<file path="src/rtl/tag_stream_serializer.sv">
// tag_stream_serializer
// Takes multi-lane tag beats (one tkeep bit per lane) and emits the kept tags
// one per cycle, lowest lane first, on a single-lane valid/ready output.
// It also counts emitted tags and flags any tag whose time is earlier than
// the tag emitted before it.
module tag_stream_serializer #(
  parameter int WORD_WIDTH = 2
) (
  input  logic                        clk,
  input  logic                        rst,
  input  logic                        clear,
  input  logic                        s_axis_tvalid,
  output logic                        s_axis_tready,
  input  logic [WORD_WIDTH-1:0]       s_axis_tkeep,
  input  logic [WORD_WIDTH-1:0][4:0]  s_axis_channel,
  input  logic [WORD_WIDTH-1:0][63:0] s_axis_tagtime,
  input  logic [WORD_WIDTH-1:0]       s_axis_rising_edge,
  output logic                        m_axis_tvalid,
  input  logic                        m_axis_tready,
  output logic [4:0]                  m_axis_channel,
  output logic [63:0]                 m_axis_tagtime,
  output logic                        m_axis_rising_edge,
  output logic [31:0]                 tag_count,
  output logic                        order_error,
  output logic [15:0]                 order_error_count
);

  logic [WORD_WIDTH-1:0]       pending_q, pending_d;
  logic [WORD_WIDTH-1:0][4:0]  chan_q;
  logic [WORD_WIDTH-1:0][63:0] time_q;
  logic [WORD_WIDTH-1:0]       edge_q;
  logic [WORD_WIDTH-1:0]       sel_oh;
  logic                        last_one;
  logic                        s_hs, m_hs;

  logic [31:0] tag_count_q;
  logic        order_error_q;
  logic [15:0] err_count_q;
  logic [63:0] last_time_q;
  logic        ref_valid_q;

  // Lowest set bit of the pending mask picks the lane currently presented.
  // The last-tag flag lets a new beat load on the same edge as the final emit.
  always_comb begin
    sel_oh   = pending_q & (~pending_q + WORD_WIDTH'(1));
    last_one = (|pending_q) && (pending_q == sel_oh);
  end

  assign m_axis_tvalid = |pending_q;
  assign s_axis_tready = rst & (~(|pending_q) | (last_one & m_axis_tready));
  assign s_hs          = s_axis_tvalid & s_axis_tready;
  assign m_hs          = m_axis_tvalid & m_axis_tready;

  // Output mux: OR of the selected lane; all-zero when nothing is pending.
  always_comb begin
    m_axis_channel     = '0;
    m_axis_tagtime     = '0;
    m_axis_rising_edge = 1'b0;
    for (int i = 0; i < WORD_WIDTH; i++) begin
      if (sel_oh[i]) begin
        m_axis_channel     = m_axis_channel | chan_q[i];
        m_axis_tagtime     = m_axis_tagtime | time_q[i];
        m_axis_rising_edge = m_axis_rising_edge | edge_q[i];
      end
    end
  end

  // Pending mask next state: a fresh beat overrides the emitted-bit clear.
  always_comb begin
    pending_d = pending_q;
    if (m_hs) pending_d = pending_q & ~sel_oh;
    if (s_hs) pending_d = s_axis_tkeep;
  end

  // One-beat holding buffer.
  always_ff @(posedge clk or negedge rst) begin
    if (!rst) begin
      pending_q <= '0;
      chan_q    <= '0;
      time_q    <= '0;
      edge_q    <= '0;
    end else begin
      pending_q <= pending_d;
      if (s_hs) begin
        chan_q <= s_axis_channel;
        time_q <= s_axis_tagtime;
        edge_q <= s_axis_rising_edge;
      end
    end
  end

  // Status: tag counter and time-order checker; clear beats a coincident emit.
  always_ff @(posedge clk or negedge rst) begin
    if (!rst) begin
      tag_count_q   <= '0;
      order_error_q <= 1'b0;
      err_count_q   <= '0;
      last_time_q   <= '0;
      ref_valid_q   <= 1'b0;
    end else if (clear) begin
      tag_count_q   <= '0;
      order_error_q <= 1'b0;
      err_count_q   <= '0;
      ref_valid_q   <= 1'b0;
    end else if (m_hs) begin
      tag_count_q <= tag_count_q + 32'd1;
      if (ref_valid_q && (m_axis_tagtime < last_time_q)) begin
        order_error_q <= 1'b1;
        if (err_count_q != 16'hFFFF) err_count_q <= err_count_q + 16'd1;
      end
      last_time_q <= m_axis_tagtime;
      ref_valid_q <= 1'b1;
    end
  end

  assign tag_count         = tag_count_q;
  assign order_error       = order_error_q;
  assign order_error_count = err_count_q;

endmodule
</file>
<file path="config.mk">
export PLATFORM = ihp-sg13g2
export DESIGN_NAME = tag_stream_serializer
export DESIGN_NICKNAME = d
export VERILOG_FILES = /design/src/rtl/tag_stream_serializer.sv
export SDC_FILE = /design/constraint.sdc
export NUM_CORES = 1
export LEC_CHECK = 0
export CAP_MARGIN = 20
export CORE_MARGIN = 20
export CORE_UTILIZATION = 60
export CTS_BUF_LIST = sg13g2_buf_8 sg13g2_buf_16
export DETAILED_ROUTE_END_ITERATION = 7
export DONT_BUFFER_PORTS = 1
export PLACE_DENSITY = 0.82
export RECOVER_POWER = 100
export SYNTH_ARGS = -nofsm -noshare
export SYNTH_HDL_FRONTEND = slang
export SYNTH_SLANG_ARGS = --single-unit
</file>
<file path="constraint.sdc">
create_clock -name clk -period 4.2 [get_ports clk]
set_clock_uncertainty 0.05 [all_clocks]
set_input_delay 1.26 -clock clk [delete_from_list [all_inputs] [get_ports clk]]
set_output_delay 1.26 -clock clk [all_outputs]
set_load 0.01 [all_outputs]
</file>
==> summary.txt <==
Synthesis
  – Sequential area share after synthesis: 52.8%
  – Xor and xnor area share after synthesis: 3.73%
  – Mux cell area share after synthesis: 11.8%
  – Synthesis warning total: 1
  – Mean post-synth cell area: 18.5 sq um
  – Simple-gate portion of the synthesized area: 14.9%
  – Largest family of logic cells by synthesized area: simple AND/OR/NAND/NOR gates
  – Post-Synthesis Cells: 1,286
  – Primary FF master, synth: dfrbpq_1
  – Mapped Area: 23,700 sq um
  – Post-synthesis compound-gate area fraction: 10.5%
  – Mapped Nets: 1,433
  – Flops & latches, synth: 256
  – Synth unique cells: 35

Clocking
  – Clock-pin slew on the worst setup and hold paths: 0.03 ns
  – H-tree level count: 3
  – Post-CTS Hold Buffers: 0
  – Clk Latency, worst-skew pair: 0.29 ns
  – CTS max path bufs: 3
  – Number of buffers created by CTS: 41
  – CTS tree: done
  – Clk sinks: 256
  – Post-CTS setup buffer count: 0
  – CTS resizes: 0
  – CTS root buf: buf_8

Route
  – Drt via density: 7.10
  – First-pass DRT Iterations: 4
  – # DRC: 0
  – Initial drt markers: 603
  – Routed len/inst: 35.1 microns
  – Total number of vias: 9,331
  – Post-Route WL: 46,100 microns
  – Routed Antenna Nets: 0

Floorplan
  – Die ar.: 57,100 sq um
  – TAP cells: 0
  – DIE HEIGHT: 239 microns
  – Initial Util: 62.0%
  – CORE AREA: 38,300 sq um
  – Horiz. Die Dim: 239 microns
  – I/O pins: 268
  – Site Rows: 51

Worst setup path
  – Critical path's top delay family: buffers and inverters
  – Critical path cell sequence: nor2b_1 > buf_1 > buf_1 > buf_1 > a22oi_1 > inv_1
  – Critical Path AT: 2.06 ns
  – Slowest cell on the critical path: nor2b_1
  – Crit-path max cell delay: 0.51 ns
  – Critical Path Fanout Max: 8
  – CP dominant cell by count: buf_1
  – Worst path bufs/invs: 4
  – Critical Path RT: 2.89 ns
  – Worst setup EP type: output port
  – Critical path class: flip-flop to output port
  – Critical path startpoint category: flip-flop

Layout
  – Nets@finish: 1,463
  – Commonest non-fill, non-tap cell in the layout: dfrbpq_1
  – Share of cells above drive strength 1: 3.27%
  – Fin cells: 1,314
  – P&R area growth vs syn: 5.04%
  – Most frequent cells in the layout: 256 x dfrbpq_1, 154 x mux2_1, 117 x nor2_1, 95 x a21oi_1, 93 x inv_1
  – Filler instances: 1,718
  – N_diodes: 0

Timing
  – Worst setup margin: 0.825 ns
  – Number of hold violations in the final report: 0
  – Actual slew at the worst max-slew pin: 0.635 ns
  – Setup TNS: 0 ns
  – Final setup viols: 0
  – Pins over their fanout limit: 0
  – Hold_ws: 0.237 ns
  – Fmax: 296 MHz
  – Setup repair after global routing missed its margin: no
  – Fin crit share: 80.4%
  – Max-slew headroom: 74.7%
  – Fin crit period: 3.37 ns
  – Max-slew violations: 0

GRT
  – Number of global-route vias before repair: 9,337
  – Initial antenna violation count: 0
  – Largest net degree at the start of global routing: 258
  – Total grt overflow: 0
  – GRT Util Overall: 10.3%
  – First-pass GRT wire length: 69,300 microns

Hold path
  – Min-Delay Path Class: flip-flop to flip-flop

Power and ir drop
  – Pwr Density: 283 nW/um^2
  – P_leak: 1.01 uW
  – IR drop worst, VDD: 5350 uV
  – Power Total: 7050 uW

Place
  – Number of I/O port buffers: 0
  – Place WS: 1.04 ns
  – Final HPWL DP: 35,300 microns
  – # placed instances: 1,273
  – Gpl congestion: 0.596

Status
  – Status: finished, final reports clean

Flow run
  – MaxCap Viol Count: 0
layout make-up:
class,count,area (sq um),area share [%]
clock buffer,41,1660,6.67
inverter,93,506,2.03
multi-input combinational,846,9660,38.7
sequential,256,12500,50.3
timing repair buffer,78,566,2.27
stage by stage:
step                cell area, sq um  util (%)
global route                   24900      65.1
CTS                            25000      65.2
global placement               23300      60.9
finish                         24900      65.1
floorplan                      23700         -
detailed placement             23300      60.9
registers in the layout (all words and copies together), names as in the netlist:
name	cells
time_q	128
pending_q	2
last_time_q	64
chan_q	10
order_error_count	16
ref_valid_q	1
edge_q	2
tag_count	32
order_error	1
synth_stat cells (24+ instances only):
library cell / instances / area share [%]
a21oi_1: 92 / 3.5
a22oi_1: 61 / 2.8
and2_1: 28 / 1.1
buf_1: 58 / 1.8
dfrbpq_1: 256 / 53
inv_1: 93 / 2.1
mux2_1: 154 / 12
nand2_1: 71 / 2.2
nand3_1: 34 / 1.3
nand3b_1: 25 / 1.3
nand4_1: 24 / 1.1
nor2_1: 114 / 3.5
o21ai_1: 45 / 1.7
xnor2_1: 35 / 2.1
xor2_1: 26 / 1.6
worst reg2reg max path, delay by kind of cell, from the launching register on:
kind	cells	stage delay (ns)
AO/OA/AOI/OAI	4	0.75
buffers and inverters	5	1.09
flip-flops	1	0.17
multiplexers	1	0.16
AND/OR/NAND/NOR	5	0.83
power breakdown:
group / total, uW / internal [uW] / switching (uW)
registers: 4160 / 3920 / 239
logic: 944 / 449 / 495
clock network: 1940 / 1260 / 680
total: 7050 / 5630 / 1410
metal layers:
layer   routed length (microns)  global-route usage (%)  part of all wire [%]
Metal2                    23900                    25.6                    52
Metal3                    20900                    16.6                    45
Metal4                     1390                   0.166                   3.0
Metal5                        0                       0                     0
final timing paths:
check / from / endpoint / slack (ns) / cells past startpoint
max: pending_q[0]$_DFFE_PN0P_ / m_axis_tagtime[2] / 0.83 / 6
min: ref_valid_q$_DFFE_PN0P_ / ref_valid_q$_DFFE_PN0P_ / 0.24 / 2
max reg2reg: pending_q[1]$_DFFE_PN0P_ / order_error_count[3]$_DFFE_PN0P_ / 1.04 / 15
min reg2reg: ref_valid_q$_DFFE_PN0P_ / ref_valid_q$_DFFE_PN0P_ / 0.24 / 2
max in group asynchronous: rst / order_error_count[3]$_DFFE_PN0P_ / 2.61 / 0
min in group asynchronous: rst / chan_q[3]$_DFFE_PN0P_ / 1.05 / 0
logic make-up (layout without fill, tap and decap cells):
group | after synthesis | in the layout
flops | 256 | 256
buf+inv | 184 | 212
simple gates | 390 | 390
xor+xnor | 61 | 61
compound gates | 241 | 241
mux | 154 | 154
Power figures use the tool's default switching activity.
